===== config.mk =====
export PLATFORM = asap7
export DESIGN_NAME = uart_tx_arbiter_flat
export DESIGN_NICKNAME = d
export VERILOG_FILES = /design/src/rtl/uart_tx_arbiter_pkg.sv /design/src/rtl/uart_tx_arbiter_if.sv /design/src/rtl/uart_tx_arbiter_rr_select.sv /design/src/rtl/uart_tx_arbiter.sv /design/src/flat_wrapper.sv
export SDC_FILE = /design/constraint.sdc
export NUM_CORES = 1
export LEC_CHECK = 0
export BUFFER_PORTS_ARGS = -buffer_cell BUFx4_ASAP7_75t_R
export CAP_MARGIN = 30
export CORE_ASPECT_RATIO = 0.7
export CORE_MARGIN = 1.5
export CORE_UTILIZATION = 50
export CORNER = WC
export CTS_BUF_LIST = BUFx16f_ASAP7_75t_R
export CTS_CLUSTER_SIZE = 24
export DETAILED_ROUTE_END_ITERATION = 6
export PLACE_DENSITY = 0.72
export RECOVER_POWER = 50
export SLEW_MARGIN = 20
export SYNTH_ARGS = -nofsm -noshare
export SYNTH_HDL_FRONTEND = slang
export SYNTH_HIERARCHICAL = 1
export SYNTH_MINIMUM_KEEP_SIZE = 0
export SYNTH_SLANG_ARGS = --single-unit
export TNS_END_PERCENT = 20

===== constraint.sdc =====
# times in ps, capacitances in fF
create_clock -name Clk -period 790 [get_ports Clk]
set_clock_uncertainty 5 [all_clocks]
set_input_delay 79 -clock Clk [delete_from_list [all_inputs] [get_ports Clk]]
set_output_delay 79 -clock Clk [all_outputs]
set_load 1 [all_outputs]

===== src/rtl/uart_tx_arbiter_pkg.sv =====
// Shared definitions for the UART transmit arbiter: FSM encoding, baud codes, frame length.
// Latency: n/a (constants and types only).
// Backpressure: n/a.
package uart_tx_arbiter_pkg;

    // Arbiter FSM states.
    typedef enum logic [2:0] {
        ST_IDLE,
        ST_LOAD,
        ST_SEND,
        ST_WAIT_DONE,
        ST_GAP
    } state_e;

    // Baud_set codes understood by uart_byte_tx.
    localparam logic [2:0] BAUD_9600   = 3'd0;
    localparam logic [2:0] BAUD_19200  = 3'd1;
    localparam logic [2:0] BAUD_38400  = 3'd2;
    localparam logic [2:0] BAUD_57600  = 3'd3;
    localparam logic [2:0] BAUD_115200 = 3'd4;

    // One UART frame: start bit, 8 data bits, stop bit.
    localparam int FRAME_BITS = 10;

endpackage


===== src/rtl/uart_tx_arbiter_if.sv =====
// Bundle between the byte requesters, the arbiter and the external uart_byte_tx.
// Latency: n/a (wires only).
// Backpressure: Req is a level held until Ack; Tx_Send_Go/Tx_Done are single-cycle pulses.
// Ports: Req/Req_Data/Ack/Err/Busy toward requesters; Tx_Data/Tx_Send_Go/Tx_Done/Baud_set toward the UART.
// slave = arbiter side, master = requester + UART side.
interface uart_tx_arbiter_if #(
    parameter int NUM_REQ = 4
);
    logic [NUM_REQ-1:0]   Req;
    logic [8*NUM_REQ-1:0] Req_Data;
    logic [NUM_REQ-1:0]   Ack;
    logic                 Err;
    logic                 Busy;
    logic [7:0]           Tx_Data;
    logic                 Tx_Send_Go;
    logic                 Tx_Done;
    logic [2:0]           Baud_set;

    modport master (
        output Req, Req_Data, Tx_Done,
        input  Ack, Err, Busy, Tx_Data, Tx_Send_Go, Baud_set
    );

    modport slave (
        input  Req, Req_Data, Tx_Done,
        output Ack, Err, Busy, Tx_Data, Tx_Send_Go, Baud_set
    );
endinterface


===== src/rtl/uart_tx_arbiter_rr_select.sv =====
// Round-robin picker: first asserted Req bit searching upward from Last+1, wrapping at NUM_REQ.
// Latency: combinational.
// Backpressure: none; Valid low when no request is pending.
// Ports: Req (request vector), Last (previous winner) -> Valid, Index.
module rr_select #(
    parameter int NUM_REQ = 4,
    parameter int IW      = 2
) (
    input  logic [NUM_REQ-1:0] Req,
    input  logic [IW-1:0]      Last,
    output logic               Valid,
    output logic [IW-1:0]      Index
);
    logic [IW-1:0] idx;

    // Walk offsets from farthest to nearest so the nearest hit overwrites the rest;
    // offset NUM_REQ lands back on Last itself, which is how a lone requester is re-granted.
    always_comb begin
        Valid = 1'b0;
        Index = '0;
        idx   = '0;
        for (int off = NUM_REQ; off >= 1; off--) begin
            idx = IW'((int'(Last) + off) % NUM_REQ);
            if (Req[idx]) begin
                Valid = 1'b1;
                Index = idx;
            end
        end
    end
endmodule


===== src/rtl/uart_tx_arbiter.sv =====
// Shares one uart_byte_tx among NUM_REQ byte requesters with round-robin grants and a Tx_Done timeout.
// Latency: Tx_Send_Go in the third cycle of a request seen in IDLE (IDLE, LOAD, SEND); Ack coincident with Tx_Done or timeout.
// Backpressure: requesters hold Req until Ack; one byte in flight, GAP idle cycles after each byte.
// Ports: Clk, Reset (sync, active-high), bus (slave modport: requester and UART handshakes).
module uart_tx_arbiter
    import uart_tx_arbiter_pkg::*;
#(
    parameter int         NUM_REQ  = 4,
    parameter logic [2:0] BAUD_SET = BAUD_115200,
    parameter int         TIMEOUT  = 65535,
    parameter int         GAP      = 2
) (
    input  logic              Clk,
    input  logic              Reset,
    uart_tx_arbiter_if.slave  bus
);
    localparam int IW = $clog2(NUM_REQ);
    localparam int CW = $clog2(TIMEOUT + 1);
    localparam int GW = (GAP > 1) ? $clog2(GAP + 1) : 1;
    localparam logic [CW-1:0] TIMEOUT_C = CW'(TIMEOUT);

    state_e        state_q, state_d;
    logic [IW-1:0] sel_q, sel_d;
    logic [IW-1:0] last_q, last_d;
    logic [7:0]    tx_data_q, tx_data_d;
    logic [CW-1:0] cnt_q, cnt_d;
    logic [GW-1:0] gap_q, gap_d;

    logic          rr_valid;
    logic [IW-1:0] rr_index;
    logic [CW-1:0] cnt_inc;
    logic          expired;
    logic          finish;

    rr_select #(
        .NUM_REQ (NUM_REQ),
        .IW      (IW)
    ) u_rr_select (
        .Req   (bus.Req),
        .Last  (last_q),
        .Valid (rr_valid),
        .Index (rr_index)
    );

    // cnt_q counts WAIT_DONE cycles already elapsed, so the incremented value reaching
    // TIMEOUT marks the cycle exactly TIMEOUT after the start pulse.
    assign cnt_inc = (cnt_q == TIMEOUT_C) ? cnt_q : cnt_q + 1'b1;
    assign expired = (cnt_inc == TIMEOUT_C);
    // Reset gating keeps a Tx_Done that lands on a reset cycle from acknowledging an aborted byte.
    assign finish  = (state_q == ST_WAIT_DONE) && (bus.Tx_Done || expired) && !Reset;

    always_comb begin
        state_d        = state_q;
        sel_d          = sel_q;
        last_d         = last_q;
        tx_data_d      = tx_data_q;
        cnt_d          = cnt_q;
        gap_d          = gap_q;

        bus.Ack        = '0;
        bus.Err        = 1'b0;
        bus.Busy       = (state_q != ST_IDLE);
        bus.Tx_Send_Go = (state_q == ST_SEND) && !Reset;
        bus.Tx_Data    = tx_data_q;
        bus.Baud_set   = BAUD_SET;

        case (state_q)
            ST_IDLE: begin
                if (rr_valid) begin
                    sel_d     = rr_index;
                    tx_data_d = bus.Req_Data[{rr_index, 3'b000} +: 8];
                    state_d   = ST_LOAD;
                end
            end
            ST_LOAD: state_d = ST_SEND;
            ST_SEND: begin
                cnt_d   = '0;
                state_d = ST_WAIT_DONE;
            end
            ST_WAIT_DONE: begin
                cnt_d = cnt_inc;
                if (finish) begin
                    bus.Ack[sel_q] = 1'b1;
                    // A Tx_Done on the expiry cycle wins: the byte did go out.
                    bus.Err        = !bus.Tx_Done;
                    last_d         = sel_q;
                    gap_d          = '0;
                    state_d        = ST_GAP;
                end
            end
            ST_GAP: begin
                // Always at least one GAP cycle, even with GAP = 0.
                if (int'(gap_q) + 1 >= GAP) begin
                    state_d = ST_IDLE;
                end else begin
                    gap_d = gap_q + 1'b1;
                end
            end
            default: state_d = ST_IDLE;
        endcase
    end

    always_ff @(posedge Clk) begin
        if (Reset) begin
            state_q   <= ST_IDLE;
            sel_q     <= '0;
            last_q    <= IW'(NUM_REQ - 1);
            tx_data_q <= 8'h00;
            cnt_q     <= '0;
            gap_q     <= '0;
        end else begin
            state_q   <= state_d;
            sel_q     <= sel_d;
            last_q    <= last_d;
            tx_data_q <= tx_data_d;
            cnt_q     <= cnt_d;
            gap_q     <= gap_d;
        end
    end
endmodule


===== src/flat_wrapper.sv =====
// flat-port wrapper written by rule: the top's interface ports become plain ports
module uart_tx_arbiter_flat import uart_tx_arbiter_pkg::*;
#(
    parameter int         NUM_REQ  = 4,
    parameter logic [2:0] BAUD_SET = BAUD_115200,
    parameter int         TIMEOUT  = 65535,
    parameter int         GAP      = 2
)
  (Clk, Reset, bus_Req, bus_Req_Data, bus_Tx_Done, bus_Ack, bus_Err, bus_Busy, bus_Tx_Data, bus_Tx_Send_Go, bus_Baud_set);
  uart_tx_arbiter_if #(.NUM_REQ(NUM_REQ)) bus_i ();
  input  logic Clk;
  input  logic Reset;
  input wire logic [$bits(bus_i.Req)-1:0] bus_Req;
  input wire logic [$bits(bus_i.Req_Data)-1:0] bus_Req_Data;
  input wire logic [$bits(bus_i.Tx_Done)-1:0] bus_Tx_Done;
  output wire logic [$bits(bus_i.Ack)-1:0] bus_Ack;
  output wire logic [$bits(bus_i.Err)-1:0] bus_Err;
  output wire logic [$bits(bus_i.Busy)-1:0] bus_Busy;
  output wire logic [$bits(bus_i.Tx_Data)-1:0] bus_Tx_Data;
  output wire logic [$bits(bus_i.Tx_Send_Go)-1:0] bus_Tx_Send_Go;
  output wire logic [$bits(bus_i.Baud_set)-1:0] bus_Baud_set;
  assign bus_i.Req = bus_Req;
  assign bus_i.Req_Data = bus_Req_Data;
  assign bus_i.Tx_Done = bus_Tx_Done;
  assign bus_Ack = bus_i.Ack;
  assign bus_Err = bus_i.Err;
  assign bus_Busy = bus_i.Busy;
  assign bus_Tx_Data = bus_i.Tx_Data;
  assign bus_Tx_Send_Go = bus_i.Tx_Send_Go;
  assign bus_Baud_set = bus_i.Baud_set;
  uart_tx_arbiter #(.NUM_REQ(NUM_REQ), .BAUD_SET(BAUD_SET), .TIMEOUT(TIMEOUT), .GAP(GAP)) u_core (.Clk(Clk), .Reset(Reset), .bus(bus_i));
endmodule

===== asap7_excerpts/config.mk =====
# Some lines of asap7/config.mk
# A value set with ?= is a default, which the design's own settings replace.
export DONT_USE_CELLS          = *x1p*_ASAP7* *xp*_ASAP7*
export DONT_USE_CELLS          += SDF* ICG*
export IO_PLACER_H             ?= M4
export IO_PLACER_V             ?= M5
export PLACE_DENSITY ?= 0.60
export MIN_ROUTING_LAYER       ?= M2
export MIN_CLK_ROUTING_LAYER   ?= M4
export MAX_ROUTING_LAYER       ?= M7

===== asap7_excerpts/tech.lef =====
# Some lines of asap7/lef/asap7_tech_1x_201209.lef
LAYER M1
  TYPE ROUTING ;
  DIRECTION VERTICAL ;
  PITCH 0.036 ;
  WIDTH 0.018 ;
END M1
LAYER M2
  TYPE ROUTING ;
  DIRECTION HORIZONTAL ;
  WIDTH 0.018 ;
  PITCH 0.045 0.036 ;
END M2
LAYER M3
  TYPE ROUTING ;
  DIRECTION VERTICAL ;
  PITCH 0.036 ;
  WIDTH 0.018 ;
END M3
LAYER M4
  TYPE ROUTING ;
  DIRECTION HORIZONTAL ;
  PITCH 0.048 ;
  WIDTH 0.024 ;
END M4
LAYER M5
  TYPE ROUTING ;
  DIRECTION VERTICAL ;
  PITCH 0.048 ;
  WIDTH 0.024 ;
END M5
LAYER M6
  TYPE ROUTING ;
  DIRECTION HORIZONTAL ;
  PITCH 0.064 ;
  WIDTH 0.032 ;
END M6
LAYER M7
  TYPE ROUTING ;
  DIRECTION VERTICAL ;
  PITCH 0.064 ;
  WIDTH 0.032 ;
  TYPE ROUTING ;
  DIRECTION VERTICAL ;
END M7
# Some lines of asap7/lef/asap7sc7p5t_28_R_1x_220121a.lef
SITE asap7sc7p5t
  CLASS CORE ;
  SIZE 0.054 BY 0.270 ;
END asap7sc7p5t

===== asap7_excerpts/setRC.tcl =====
# Some lines of asap7/setRC.tcl
# Resistance in kohm and capacitance in fF, per um of wire. Final timing uses extracted values instead.
set_layer_rc -layer M2 -resistance 4.62311E-02 -capacitance 1.84542E-01
set_layer_rc -layer M3 -resistance 3.63251E-02 -capacitance 1.53955E-01
set_layer_rc -layer M4 -resistance 2.03083E-02 -capacitance 1.89434E-01
set_layer_rc -layer M5 -resistance 1.93005E-02 -capacitance 1.71593E-01
set_layer_rc -layer M6 -resistance 1.18619E-02 -capacitance 1.76146E-01
set_layer_rc -layer M7 -resistance 1.25311E-02 -capacitance 1.47030E-01
set_wire_rc -signal -resistance 3.23151E-02 -capacitance 1.73323E-01
set_wire_rc -clock -resistance 5.13971E-02 -capacitance 1.44549E-01

===== asap7_excerpts/cells.lib =====
/* Parts of the Liberty data used for synthesis and timing (excerpt, values as in the source).
   Cells: for some kinds of gate, the type with the most total area after synthesis of run 1. It
   also covers part of the worst setup path after layout of run 1. Some of that path's arcs have
   their delay table, in full. Of an arc's conditions, only those that set its delay on the path are
   kept. The other tables are samples, cut to their first index points. All files have the units and
   conditions of the first. Everything else is left out. */
/* asap7/lib/NLDM/asap7sc7p5t_AO_RVT_SS_nldm_211120.lib.gz */
library (asap7sc7p5t_AO_RVT_SS_nldm_211120) {
  delay_model : table_lookup;
  capacitive_load_unit (1,ff);
  leakage_power_unit : "1pW";
  time_unit : "1ps";
  voltage_unit : "1V";
  nom_temperature : 100;
  nom_voltage : 0.63;
  operating_conditions (PVT_0P63V_100C) {
    process : 1;
    temperature : 100;
    voltage : 0.63;
  }
  lu_table_template (delay_template_7x7_x1) {
    variable_1 : input_net_transition;
    variable_2 : total_output_net_capacitance;
  }
  cell (AO21x1_ASAP7_75t_R) {
    area : 0.08748;
    leakage_power () {
      value : 1595.57;
    }
    pin (Y) {
      direction : output;
      function : "(A1 * A2) + (B)";
      max_capacitance : 46.08;
      timing () {
        related_pin : "B";
        timing_sense : positive_unate;
        timing_type : combinational;
        when : "(!A1 * A2)";
        cell_rise (delay_template_7x7_x1) {
          index_1 ("5, 10, 20, 40, 80, 160, 320");
          index_2 ("0.72, 1.44, 2.88, 5.76, 11.52, 23.04, 46.08");
          values ( \
            "19.6543, 24.6058, 34.0038, 52.509, 89.3497, 162.938, 310.063", \
            "21.4816, 26.4092, 35.837, 54.3619, 91.2158, 164.803, 311.894", \
            "25.0036, 29.9268, 39.3891, 57.9067, 94.7838, 168.369, 315.478", \
            "30.6768, 35.6699, 45.143, 63.7159, 100.612, 174.238, 321.329", \
            "38.6171, 43.681, 53.1996, 71.8767, 108.809, 182.415, 329.525", \
            "49.503, 54.7643, 64.3441, 82.9674, 120.145, 193.583, 340.705", \
            "64.017, 69.8778, 79.7196, 98.3889, 135.352, 209.259, 356.42" \
          );
        }
      }
    }
    pin (A1) {
      direction : input;
      capacitance : 0.514506;
    }
    pin (A2) {
      direction : input;
      capacitance : 0.528252;
    }
    pin (B) {
      direction : input;
      capacitance : 0.529141;
    }
  }
}
/* asap7/lib/NLDM/asap7sc7p5t_INVBUF_RVT_SS_nldm_220122.lib.gz */
library (asap7sc7p5t_INVBUF_RVT_SS_nldm_211120) {
  cell (INVx1_ASAP7_75t_R) {
    area : 0.04374;
    leakage_power () {
      value : 707.158;
    }
    pin (Y) {
      direction : output;
      function : "!A";
      max_capacitance : 46.08;
    }
    pin (A) {
      direction : input;
      capacitance : 0.578766;
    }
  }
}
/* asap7/lib/NLDM/asap7sc7p5t_OA_RVT_SS_nldm_211120.lib.gz */
library (asap7sc7p5t_OA_RVT_SS_nldm_211120) {
  cell (OA211x2_ASAP7_75t_R) {
    area : 0.11664;
    leakage_power () {
      value : 2244.72;
    }
    pin (Y) {
      direction : output;
      function : "(A1 * B * C) + (A2 * B * C)";
      max_capacitance : 92.16;
    }
    pin (A1) {
      direction : input;
      capacitance : 0.452518;
    }
    pin (A2) {
      direction : input;
      capacitance : 0.481403;
    }
    pin (B) {
      direction : input;
      capacitance : 0.364942;
    }
    pin (C) {
      direction : input;
      capacitance : 0.375156;
    }
  }
}
/* asap7/lib/NLDM/asap7sc7p5t_SEQ_RVT_SS_nldm_220123.lib */
library (asap7sc7p5t_SEQ_RVT_SS_nldm_220123) {
  lu_table_template (delay_template_7x7) {
    variable_1 : input_net_transition;
    variable_2 : total_output_net_capacitance;
  }
  power_lut_template (passive_power_template_7x1) {
    variable_1 : input_transition_time;
  }
  cell (DFFHQNx1_ASAP7_75t_R) {
    area : 0.2916;
    leakage_power () {
      value : 3148.24;
    }
    pin (QN) {
      direction : output;
      function : "IQN";
      max_capacitance : 46.08;
      timing () {
        related_pin : "CLK";
        timing_sense : non_unate;
        timing_type : rising_edge;
        cell_fall (delay_template_7x7) {
          index_1 ("5, 10, 20, 40, 80, 160, 320");
          index_2 ("0.72, 1.44, 2.88, 5.76, 11.52, 23.04, 46.08");
          values ( \
            "68.9433, 77.2515, 90.3294, 109.369, 140.568, 197.644, 309.42", \
            "70.7562, 79.0601, 92.1511, 111.196, 142.39, 199.458, 311.233", \
            "74.375, 82.6789, 95.7604, 114.813, 145.952, 203.077, 314.854", \
            "81.2066, 89.5065, 102.591, 121.647, 152.842, 209.916, 321.694", \
            "91.8459, 100.137, 113.216, 132.27, 163.476, 220.554, 332.333", \
            "106.723, 115.02, 128.135, 147.19, 178.431, 235.508, 347.295", \
            "127.73, 135.986, 149.019, 168.13, 199.333, 256.593, 368.331" \
          );
        }
      }
    }
    pin (CLK) {
      direction : input;
      capacitance : 0.446638;
      internal_power () {
        when : "(!D * !QN)";
        fall_power (passive_power_template_7x1) {
          index_1 ("5, 10, 20");
          values ( \
            "0.451302, 0.449199, 0.445102" \
          );
        }
      }
    }
    pin (D) {
      direction : input;
      capacitance : 0.524726;
    }
    ff (IQN,IQNN) {
      clocked_on : "CLK";
      next_state : "!D";
    }
  }
}

* After elaboration in Yosys (flattened, before gate mapping)
Index checks and enable logic that the tools add are counted.
** Operators by class
- Eq/ne operators :: 10
- Add/sub/neg operators :: 7
- Shifts and indexed selects :: 1
- Magnitude comparators :: 7
- Multiplexer cells :: 31
- Reductions and logical operators :: 15
** Operators by type and width (count)
- $eq A16 B16 Y1 const B :: 2
- $ge A32 B3 Y1 const B :: 1
- $pmux W16 S2 :: 1
- $shiftx A32 B6 Y8 :: 1
- $add A16 B1 Y16 const B :: 1
- $mux W16 :: 1
- $lt A2 B3 Y1 const B :: 5
- $pmux W3 S5 :: 1
- $mux W2 :: 6
- $mux W1 :: 11
- $mux W3 :: 3
- $bmux W1 S2 :: 4
- $mux W4 :: 2
- $add A2 B1 Y2 const B :: 3
- $eq A3 B2 Y1 const B :: 2
- $ne A2 B1 Y1 const B :: 3
- $reduce_and A3 Y1 :: 2
- $add A2 B2 Y2 const B :: 2
- $logic_and A1 B1 Y1 :: 4
- $pmux W2 S2 :: 1
- $reduce_and A2 Y1 :: 2
- $reduce_bool A2 Y1 :: 2
- $add A2 B1 Y3 const B :: 1
- $eq A3 B1 Y1 const B :: 1
- other kinds (8) :: 9
** Word-level totals
- Output and inout bits :: 18
- Logic and storage cells :: 77
- Bits in registers :: 33

* Longest topological paths before layout
Gate-level depths: netlist of run 1.
- Depth in word-level cells :: 9
- Mapped depth :: 12

* Cells and area by module
The synthesis of run 1 kept the hierarchy.
** By module, submodules not included
- uart_tx_arbiter :: cells an instance 274, area each 32.222 um^2, times used 1
- rr_select :: cells an instance 16, area each 1.341 um^2, times used 1

* Worst setup path after synthesis of run 1
OpenSTA, ideal clock, no wires.
- Path kind :: flip-flop to output port
- Start point :: reg u_core.cnt_q[2]
- End point :: out bus_Ack[0]
- Cell stages (with the launch flop) :: 10
- Path buffers :: 2
- Slack :: 134.2 ps
- Required time :: 706.0 ps
- Arrival :: 571.8 ps
- Cell sequence :: DFFHQNx1 OR5x1 BUFx6f OR4x2 OA21x2 OR5x1 AOI211x1 AO21x1 BUFx6f AND3x2
** On the way
- Cells in the longest elaborated chain, start to end :: 8
- Elaborated cells between the ends (all ways) :: 9
- Those cells by class :: add/sub (1); eq/ne (2); mux (3); reduce/logical (3)
** Ends and longest elaborated chain
- start, declared :: line uart_tx_arbiter.sv:26 : logic [CW-1:0] cnt_q, cnt_d;
- start signal, assigned :: line uart_tx_arbiter.sv:116 : cnt_q <= cnt_d;
- $add A16 B1 Y16 or $eq A16 B16 Y1 (tied branches) :: line uart_tx_arbiter.sv:47 : assign cnt_inc = (cnt_q == TIMEOUT_C) ? cnt_q : cnt_q + 1'b1;
- $mux W16 * :: line uart_tx_arbiter.sv:47
- $eq A16 B16 Y1 * :: line uart_tx_arbiter.sv:48 : assign expired = (cnt_inc == TIMEOUT_C);
- $logic_or A1 B1 Y1 * :: line uart_tx_arbiter.sv:50 : assign finish = (state_q == ST_WAIT_DONE) && (bus.Tx_Done || expired) && !Reset;
- $logic_and A1 B1 Y1 * (2 in a row) :: line uart_tx_arbiter.sv:50
- $mux W4 * :: line uart_tx_arbiter.sv:82 : if (finish) begin
- $mux W4 * :: line uart_tx_arbiter.sv:67 : case (state_q)
- end, declared :: line flat_wrapper.sv:16 : output wire logic [$bits(bus_i.Ack)-1:0] bus_Ack;
Mark *: on every way between the ends. The rest lies on a longest branch, timed or not.

* Worst setup path after layout of run 1
Same ends and word-level chain as after synthesis.

* The excerpt's cells in the synthesized netlist of run 1
** Instances and area
- DFFHQNx1 :: count 33, area of all instances 9.623 um^2
- AO21x1 :: count 27, area of all instances 2.362 um^2
- OA211x2 :: count 18, area of all instances 2.100 um^2
- INVx1 :: count 40, area of all instances 1.750 um^2
- types not in the excerpt (32) :: count 172, area of all instances 17.729 um^2
- total :: count 290, area of all instances 33.563 um^2

* Slew, load and delay along the final worst setup path of run 1
Loads are pin plus wire capacitance. Wire resistance can move a delay away from a plain table lookup.
** Launch
- Path kind :: flip-flop to output port
- Launch clock arrival :: 54.4 ps
** Arcs
- DFFHQNx1 :: pins CLK -> QN, transitions rise -> fall, input wire delay 0.0 ps, input transition 13.8 ps, fanout 6, output load 4.74 fF, cell delay 105.6 ps, arrival at the output 160.0 ps
- OR5x1 :: pins C -> Y, transitions fall -> fall, input wire delay 0.4 ps, input transition 76.0 ps, fanout 7, output load 6.32 fF, cell delay 118.3 ps, arrival at the output 278.6 ps
- OR4x2 :: pins C -> Y, transitions fall -> fall, input wire delay 1.0 ps, input transition 85.4 ps, fanout 5, output load 3.68 fF, cell delay 93.8 ps, arrival at the output 373.4 ps
- OA21x2 :: pins A2 -> Y, transitions fall -> fall, input wire delay 0.2 ps, input transition 41.9 ps, fanout 1, output load 0.61 fF, cell delay 43.9 ps, arrival at the output 417.5 ps
- OR5x1 :: pins B -> Y, transitions fall -> fall, input wire delay 0.0 ps, input transition 13.8 ps, fanout 1, output load 0.89 fF, cell delay 66.6 ps, arrival at the output 484.2 ps
- AOI211x1 :: pins A2 -> Y, transitions fall -> rise, input wire delay 0.1 ps, input transition 27.5 ps, fanout 5, output load 4.01 fF, cell delay 56.0 ps, arrival at the output 540.2 ps
- AO21x1 :: pins B -> Y, transitions rise -> rise, input wire delay 0.6 ps, input transition 101.0 ps, fanout 5, output load 2.97 fF, cell delay 56.6 ps, arrival at the output 597.4 ps
- AND3x2 :: pins C -> Y, transitions rise -> rise, input wire delay 0.1 ps, input transition 51.2 ps, fanout 1, output load 0.73 fF, cell delay 47.3 ps, arrival at the output 644.8 ps
- BUFx4 :: pins A -> Y, transitions rise -> rise, input wire delay 0.1 ps, input transition 18.5 ps, fanout 1, output load 1.24 fF, cell delay 34.9 ps, arrival at the output 679.8 ps
** End of the path
- Arrival :: 680.0 ps
- Required time :: 706.0 ps
- Slack :: 26.0 ps

==> results of run 1 <==
## routing by layer
metal	up-vias	track usage	wire, um
M3	163	0.104	280
M1	1053	-	-
M4	45	0.0267	76
M7	-	0	0
M6	0	0	1
M5	3	0.0322	45
M2	1379	0.172	298
## state kept, by name (all words and copies together) (netlist names)
signal	cells
u_core/state_q	3
u_core/last_q	2
u_core/sel_q	2
u_core/bus.Tx_Data	8
u_core/cnt_q	16
u_core/gap_q	2
## final cells by class
cell class / count / area share
flip-flops and latches: 33 / 0.240
clock inverters: 3 / 0.00437
inverters: 42 / 0.0466
clock buffers: 5 / 0.0400
well taps: 48 / 0.0349
multi-input cells: 184 / 0.487
tie cells: 3 / 0.00327
repair buffers: 58 / 0.144
## metrics by stage
stage | hold slack (ps) | std cells | worst slack (ps) | utilization
6_report | 67.1 | 376 | 26.0 | 0.633
5_1_grt | 67.9 | 376 | 7.89 | 0.633
4_1_cts | 66.3 | 376 | 25.8 | 0.633
3_5_place_dp | 74.3 | 368 | 86.9 | 0.605
3_3_place_gp | 74.1 | 368 | 93.2 | 0.605
2_1_floorplan | 71.2 | 291 | 134 | -
## worst max-delay path, delay by kind of cell, from the launching register on
kind	cells	cell delay, ps
AO/OA/AOI/OAI	3	156
buffers and inverters	1	35
flip-flops	1	106
AND/OR/NAND/NOR	4	326
## cell usage after synthesis, drive strengths merged, types with 10 or more instances
| library cell | count |
|---|---|
| OAI21 | 18 |
| OR4 | 11 |
| BUF | 29 |
| AO21 | 28 |
| INV | 42 |
| OA21 | 14 |
| NAND2 | 17 |
| NOR2 | 10 |
| AND2 | 10 |
| OA211 | 18 |
| DFFHQN | 33 |
| AND3 | 13 |
## worst max path at each step
stage	slack (ps)	to	cells after the start
floorplan	134	bus_Ack[0]	9
global placement	93	bus_Ack[0]	8
detailed placement	87	bus_Ack[0]	8
CTS	26	bus_Ack[0]	8
global route	8	bus_Ack[0]	8
finish	26	bus_Ack[0]	8
## logic make-up after synthesis
logic type	synth area share
AOI/OAI and AO/OA	0.310
and+or+nand+nor	0.233
buffers and inverters	0.129
DFF	0.287
xor gates and xnor gates	0.0382
other	0.00261
## power by group
group	total, mW	internal, mW	switching [mW]	leakage (nW)
combinational	0.0475	0.0244	0.0227	397
clock	0.0514	0.0348	0.0166	37.5
sequential	0.0512	0.0478	0.00336	88.1
==> metrics, run 1 <==
Core Footprint 63.3 sq um; Filler Cells Inserted 372; Arr. time, crit path 680 ps; Leak 523 nW; first-pass GRT wire length 1120 um; ys async rst share 0; Max Cap Violations 0; Worst R2R Path Depth 8; TritonCTS clock tree built; root buffer cell BUFx16f; RSZ-0062 raised after global routing no; clock tree sinks 33; CP Launch Point u_core/cnt_q[2]$_SDFFE_PP0P_; Slew headroom 0.438; number of post-CTS setup repair buffers 0; Synth top area share 0.287; gr usage total 0.0679; Fin. Hold Viols 0; crit share post-route 0.967; DRT iter0 DRCs 49; share of layout cells above drive strength 1 0.402; WS Path Type reg -> out; Die ar. 126 sq um; commonest non-fill, non-tap cell in the layout BUFx4; r2r setup slk 123 ps; area occupied by registers 9.62 sq um; antenna cells 0; Area Overhead vs Synth 19.4%; register area share after synthesis 0.287; synth unique cells 36; total power 150 uW; CP Launch Type register; Final Cell Area 40.1 sq um; GPL Wtd Cong 0.559; grt ovf 0; antenna-violating nets left 0; die height 9.85 um; #FFs+latches synth 33; Crit path top cell by count OR5x1; Final Critical Period 764 ps; CP cell instances OR5x1, OR4x2, OA21x2, OR5x1, AOI211x1, AO21x1, AND3x2, BUFx4; count of input and output buffers 53; Multi-input gate area 19.5 sq um; Nets 366; post-synthesis cell count 290; CP endpoint kind primary output; Main synth FF type DFFHQNx1; Syn Area/Cell 0.116 sq um; crit path max fanout 7; DR WL/cell 1.87 um; Hold Crit Start Reset; I/O pins 57; TNS Setup 0 ps; final setup violation count 0; HPWL after detailed placement 555 um; VDD IR max 0.00151 V; worst hold endpoint u_core/gap_q[1]$_SDFFE_PP0P_; Vias 2643; Initial Util 0.530; Hold WC Path Type in -> reg; status completed; Clock Path Buffers 2; cts hold-fix bufs 0; Worst-Skew Late Latency 55 ps; row count 24; Reg clk slew, reported paths 14 ps; DRC violations left 0; vias in the first global route 2398; H-tree depth 2; Routed WL 702 um; via/cell ratio 7.03; top cells by area, synth DFFHQNx1 (29%), AO21x1 (7.0%), OA211x2 (6.3%); CP max stage cell OR5x1; achievable frequency 1.31 GHz; Syn Std Cell Area 33.6 sq um; Synth area leader DFFHQNx1; peak per-stage delay on the critical path 118 ps; r2r startpoint u_core/cnt_q[2]$_SDFFE_PP0P_; Power Dens Cells 3750 nW/um^2; largest net degree at the start of global routing 25; commonest non-fill, non-tap cells in the layout BUFx4 (53), INVx1 (40), DFFHQNx1 (33); Die Span X 12.8 um; Ys Warns 34; cts bufs inserted 5; Crit Reg-Reg Endpoint u_core/state_q[2]$_SDFFE_PP0P_; slew at the pin closest to its max-slew limit 180 ps; Hold Crit Depth 2; post-CTS resize count 0; Slew Viols, Final 0; Required @ worst endpoint 706 ps; drt pass-1 iters 4; placed instance area 38.3 sq um
Power figures use the tool's default switching activity.
==> inputs of run 2 (changes only) <==
- CTS_BUF_LIST: BUFx16f_ASAP7_75t_R -> BUFx8_ASAP7_75t_R
- MAX_ROUTING_LAYER: default -> M5
==> run 2 against run 1 <==
First-iteration DRC count grew 24%. Final area decreased by 0.25%. Fmax down 0.54%. Critical endpoint is now bus_Ack[2].
==> metrics, run 2 (synthesis gave the netlist of run 1 again) <==
DRT iter0 DRCs 61 (+24%); Die ar. 126 sq um (unchanged); achievable frequency 1.30 GHz (-0.54%); DRC violations left 0 (unchanged); grt ovf 0 (unchanged); antenna-violating nets left 0 (unchanged); first-pass GRT wire length 1120 um (about the same); P_int 95.5 uW (-11%); root buffer cell BUFx8; status completed; Vias 2648 (+0.19%); Slew Viols, Final 0 (unchanged); M3 wire len 278 um (-0.71%); TritonCTS clock tree built; WHS 52.5 ps (-14.6 ps); GPL Wtd Cong 0.629 (+13%); I/O pins 57 (unchanged); largest net degree at the start of global routing 25 (unchanged); area occupied by registers 9.62 sq um (unchanged); via/cell ratio 6.95 (-1.1%); count of input and output buffers 53 (unchanged); Final Cell Area 40.0 sq um (-0.25%); Required @ worst endpoint 706 ps (about the same); TNS Setup 0 ps (unchanged); Initial Util 0.530 (unchanged); Power Dens Cells 3390 nW/um^2 (-9.6%); Die Span X 12.8 um (unchanged); placed instance area 38.3 sq um (unchanged); DR WL/cell 1.81 um (-3.1%); RSZ-0062 raised after global routing no; gr usage total 0.0875 (+0.0196); max layer used M5; M2 Routed Length 297 um (-0.34%); commonest non-fill, non-tap cells in the layout BUFx4 (53), INVx1 (40), DFFHQNx1 (33); Hold WC Path Type in -> reg; Multi-input gate area 19.5 sq um (+0.15%); CP endpoint kind primary output; Arr. time, crit path 684 ps (+4 ps); clock tree sinks 33 (unchanged); Area Overhead vs Synth 19.1%; max FFs per register 16 (unchanged); HPWL after detailed placement 549 um (-1.2%); Top reg by flops u_core/cnt_q; switching pwr 39.4 uW (-7.8%); Reg clk slew, reported paths 21 ps (+7 ps); Leak 518 nW (-0.96%); crit share post-route 0.972 (+0.00526); drt pass-1 iters 3 (-1); Final Critical Period 768 ps (+4.16 ps); Core Footprint 63.3 sq um (unchanged); crit path max fanout 7 (unchanged); M4 WL 70 um (-7.9%); row count 24 (unchanged); share of layout cells above drive strength 1 0.417 (+0.0150); Filler Cells Inserted 349 (-6.2%); VDD IR max 0.00120 V (-21%); cts bufs inserted 5 (unchanged); Nets 371 (+1.4%); slew at the pin closest to its max-slew limit 178 ps (-1.64 ps); combinational power share 0.351 (+0.035); Fin. Hold Viols 0 (unchanged); die height 9.85 um (unchanged); CP Launch Type register; Routed WL 689 um (-1.9%); Max Cap Violations 0 (unchanged); Clock Path Buffers 2 (unchanged); antenna cells 0 (unchanged); final setup violation count 0 (unchanged); Worst-Skew Late Latency 66 ps (+11 ps); WS Path Type reg -> out; H-tree depth 2 (unchanged); Sw Share 0.291 (+0.00634); Slew headroom 0.443 (+0.00514); commonest non-fill, non-tap cell in the layout BUFx4; clock power share 0.274 (-0.069); Flop pwr share 0.375 (+0.034); vias in the first global route 2420 (+0.92%)
==> run 2: layer usage <==
layer,vias to the layer above,GRT usage
M7,-,-
M6,0,-
M5,0,0.0309
M4,42,0.0236
M3,164,0.103
M2,1379,0.175
M1,1063,-
==> run 2: worst max-delay path, cell delays in order (launching register included) <==
cell,delay (ps)
DFFHQNx1,103
OR5x2,117
OR4x2,90
OA21x2,44
OR5x1,67
AOI211x1,56
AO21x1,57
AND3x2,47
BUFx4,35
==> run 2: power groups by stage <==
stage          combinational (mW)  sequential, mW  clock [mW]
4_1_cts                    0.0477          0.0508      0.0374
2_1_floorplan              0.0388          0.0516           0
5_1_grt                    0.0503          0.0511      0.0386
3_5_place_dp               0.0475          0.0521           0
3_3_place_gp               0.0475          0.0520           0
6_report                   0.0475          0.0508      0.0372
==> run 2: per-stage QoR <==
stage | setup WS (ps) | utilization | total power [mW] | instances
6_report | 21.9 | 0.631 | 0.135 | 381
5_1_grt | 3.73 | 0.631 | 0.140 | 381
4_1_cts | 14.2 | 0.625 | 0.136 | 376
3_5_place_dp | 88.1 | 0.605 | 0.0996 | 368
3_3_place_gp | 93.3 | 0.605 | 0.0995 | 368
2_1_floorplan | 134 | - | 0.0904 | 291
==> run 2: repair_timing <==
action | in CTS | in global routing
setup buffers | 0 | 5
setup endpoints to repair | 0 | 4
hold buffers | 0 | 0
resized for setup | 0 | 1
==> run 2: area by class of cell <==
cell class / count / area share
clock buffers: 7 / 0.0306
tie cells: 3 / 0.00328
multi-input cells: 184 / 0.489
inverters: 42 / 0.0467
clock inverters: 1 / 0.00146
flip-flops and latches: 33 / 0.241
repair buffers: 63 / 0.154
well taps: 48 / 0.0350
==> run 2: path summary, 6_finish.rpt <==
path         cells past startpoint                    startpoint                              to  slack, ps
max                              8  u_core/cnt_q[3]$_SDFFE_PP0P_                      bus_Ack[2]         22
min                              2                         Reset    u_core/gap_q[1]$_SDFFE_PP0P_         53
max reg2reg                      8  u_core/cnt_q[3]$_SDFFE_PP0P_  u_core/state_q[2]$_SDFFE_PP0P_        131
min reg2reg                      1  u_core/gap_q[1]$_SDFFE_PP0P_    u_core/gap_q[1]$_SDFFE_PP0P_         76
==> inputs of run 3 (changes only) <==
- REMOVE_ABC_BUFFERS: default -> 1
==> run 3 against run 2 <==
Largest cell class unchanged. Sequential share of layout area is 0.20 points higher. Largest power group unchanged. Hold slack worse by 2.9 ps. Routed wire length rose by 4.1%. Setup slack lost 5.8 ps. First-iteration DRC count is 28% higher.
==> metrics, run 3 (synthesis gave the netlist of run 1 again) <==
r2r setup slk 127 ps (-5 ps); Required @ worst endpoint 706 ps (about the same); WHS 49.6 ps (-2.90 ps); CP cell instances OR5x2, OR4x2, OA21x2, OR5x1, AOI211x1, AO21x1, AND3x2, BUFx4; WS Path Type reg -> out; Fin. Hold Viols 0 (unchanged); DR WL/cell 1.90 um (+4.9%); vias in the first global route 2420 (unchanged); Crit Reg-Reg Endpoint u_core/state_q[2]$_SDFFE_PP0P_; crit path max fanout 7 (unchanged); DRT iter0 DRCs 78 (+28%); total power 132 uW (-2.7%); max FFs per register 16 (unchanged); CP bufs+invs 1 (unchanged); DRC violations left 0 (unchanged); slew at the pin closest to its max-slew limit 177 ps (-0.773 ps); Area Overhead vs Synth 18.1%; VDD IR max 0.00116 V (-2.6%); via/cell ratio 7.01 (+0.79%); cts bufs inserted 5 (unchanged); drt pass-1 iters 2 (-1); peak per-stage delay on the critical path 118 ps (+2 ps); Crit path max-delay family simple AND/OR/NAND/NOR gates; Arr. time, crit path 690 ps (+6 ps); Worst R2R Path Depth 8 (unchanged); Hold Crit Start Reset; Reg clk slew, reported paths 21 ps (about the same); Die Span X 12.8 um (unchanged); Slew Viols, Final 0 (unchanged); Power Dens Cells 3330 nW/um^2 (-1.8%); final setup violation count 0 (unchanged); row count 24 (unchanged); crit share post-route 0.980 (+0.00731); largest net degree at the start of global routing 25 (unchanged); antenna-violating nets left 0 (unchanged); Top reg by flops u_core/cnt_q; root buffer cell BUFx8; Initial Util 0.530 (unchanged); commonest non-fill, non-tap cell in the layout BUFx4; Leak 511 nW (-1.3%); worst hold endpoint u_core/gap_q[1]$_SDFFE_PP0P_; Die ar. 126 sq um (unchanged); Clock Path Buffers 2 (unchanged); Slew headroom 0.446 (+0.00242); Hold WC Path Type in -> reg; grt ovf 0 (unchanged); Vias 2648 (unchanged); CP max stage cell OR5x2; HPWL after detailed placement 558 um (+1.6%); commonest non-fill, non-tap cells in the layout BUFx4 (53), INVx1 (41), DFFHQNx1 (33); CP Launch Type register; first-pass GRT wire length 1130 um (+0.89%); antenna cells 0 (unchanged); Routed WL 717 um (+4.1%); cell count after placement 367 (-0.27%); Hold Crit Depth 2 (unchanged); TritonCTS clock tree built; GPL Wtd Cong 0.605 (-3.8%); cts hold-fix bufs 0 (unchanged); gr usage total 0.0882 (+0.000668); Worst-Skew Late Latency 66 ps (about the same); count of input and output buffers 53 (unchanged); Max Cap Violations 0 (unchanged); die height 9.85 um (unchanged); Core Footprint 63.3 sq um (unchanged); r2r startpoint u_core/cnt_q[3]$_SDFFE_PP0P_; TNS Setup 0 ps (unchanged); status completed; Non-Filler Instances 378 (-0.79%); share of layout cells above drive strength 1 0.409 (-0.00833); achievable frequency 1.29 GHz (-0.75%); Nets 369 (-0.54%); clock tree sinks 33 (unchanged); H-tree depth 2 (unchanged); CP endpoint kind primary output; Final Critical Period 774 ps (+5.78 ps); I/O pins 57 (unchanged)
==> run 3: cell count changes in the layout (fill, tap and decap cells not counted), sizes merged <==
cell | previous run | this run
BUF | 70 | 67
==> run 3: what timing repair did <==
item                                   CTS  global route
resized for setup                        0             1
setup buffers                            0             4
endpoints found under the hold margin    0             0
setup endpoints to repair                0             4
==> run 3: cell type report <==
type | count | area [sq um]
Tap cell | 48 | 1.40
Clock inverter | 1 | 0.0437
Fill cell | 369 | 23.7
Multi-Input combinational cell | 184 | 19.5
Inverter | 42 | 1.87
Tie cell | 3 | 0.131
Timing Repair Buffer | 61 | 5.99
Clock buffer | 6 | 1.05
Sequential cell | 33 | 9.62
==> run 3: how the worst max path moves through the flow <==
| stage | start | cells past startpoint | to | slack (ps) |
|---|---|---|---|---|
| 6_report | u_core/cnt_q[3]$_SDFFE_PP0P_ | 8 | bus_Ack[0] | 16 |
| 5_1_grt | u_core/cnt_q[3]$_SDFFE_PP0P_ | 8 | bus_Ack[0] | -0.5 |
| 4_1_cts | u_core/cnt_q[2]$_SDFFE_PP0P_ | 8 | bus_Ack[1] | 12 |
| 3_5_place_dp | u_core/cnt_q[2]$_SDFFE_PP0P_ | 8 | bus_Ack[1] | 84 |
| 3_3_place_gp | u_core/cnt_q[2]$_SDFFE_PP0P_ | 8 | bus_Ack[1] | 95 |
| 2_1_floorplan | u_core/cnt_q[2]$_SDFFE_PP0P_ | 7 | bus_Ack[0] | 111 |
==> run 3: worst reg2reg max path: cells and delay by family (launching register included) <==
| kind | cells | stage delay (ps) |
|---|---|---|
| AO/OA/AOI/OAI | 4 | 200 |
| flip-flops | 1 | 106 |
| AND/OR/NAND/NOR | 3 | 278 |
| buffers and inverters | 1 | 57 |
==> run 3: layer usage <==
layer / GRT usage / wire (um)
M5: 0.0238 / 33
M4: 0.0242 / 67
M3: 0.111 / 295
M6: - / 0
M2: 0.174 / 321
M7: - / 0
==> run 3: through the flow <==
step / cell area, sq um / setup slack [ps] / utilization
6_report: 39.6 / 16.1 / 0.626
5_1_grt: 39.6 / -0.516 / 0.626
4_1_cts: 39.3 / 12.0 / 0.621
3_5_place_dp: 38.2 / 83.9 / 0.604
3_3_place_gp: 38.2 / 95.4 / 0.604
2_1_floorplan: 31.1 / 111 / -
==> run 3: report_power, final <==
| group | internal, mW | leakage [nW] | total [mW] | switching, mW |
|---|---|---|---|---|
| clock | 0.0203 | 20.2 | 0.0334 | 0.0131 |
| sequential | 0.0474 | 88.1 | 0.0511 | 0.00364 |
| combinational | 0.0244 | 403 | 0.0473 | 0.0224 |
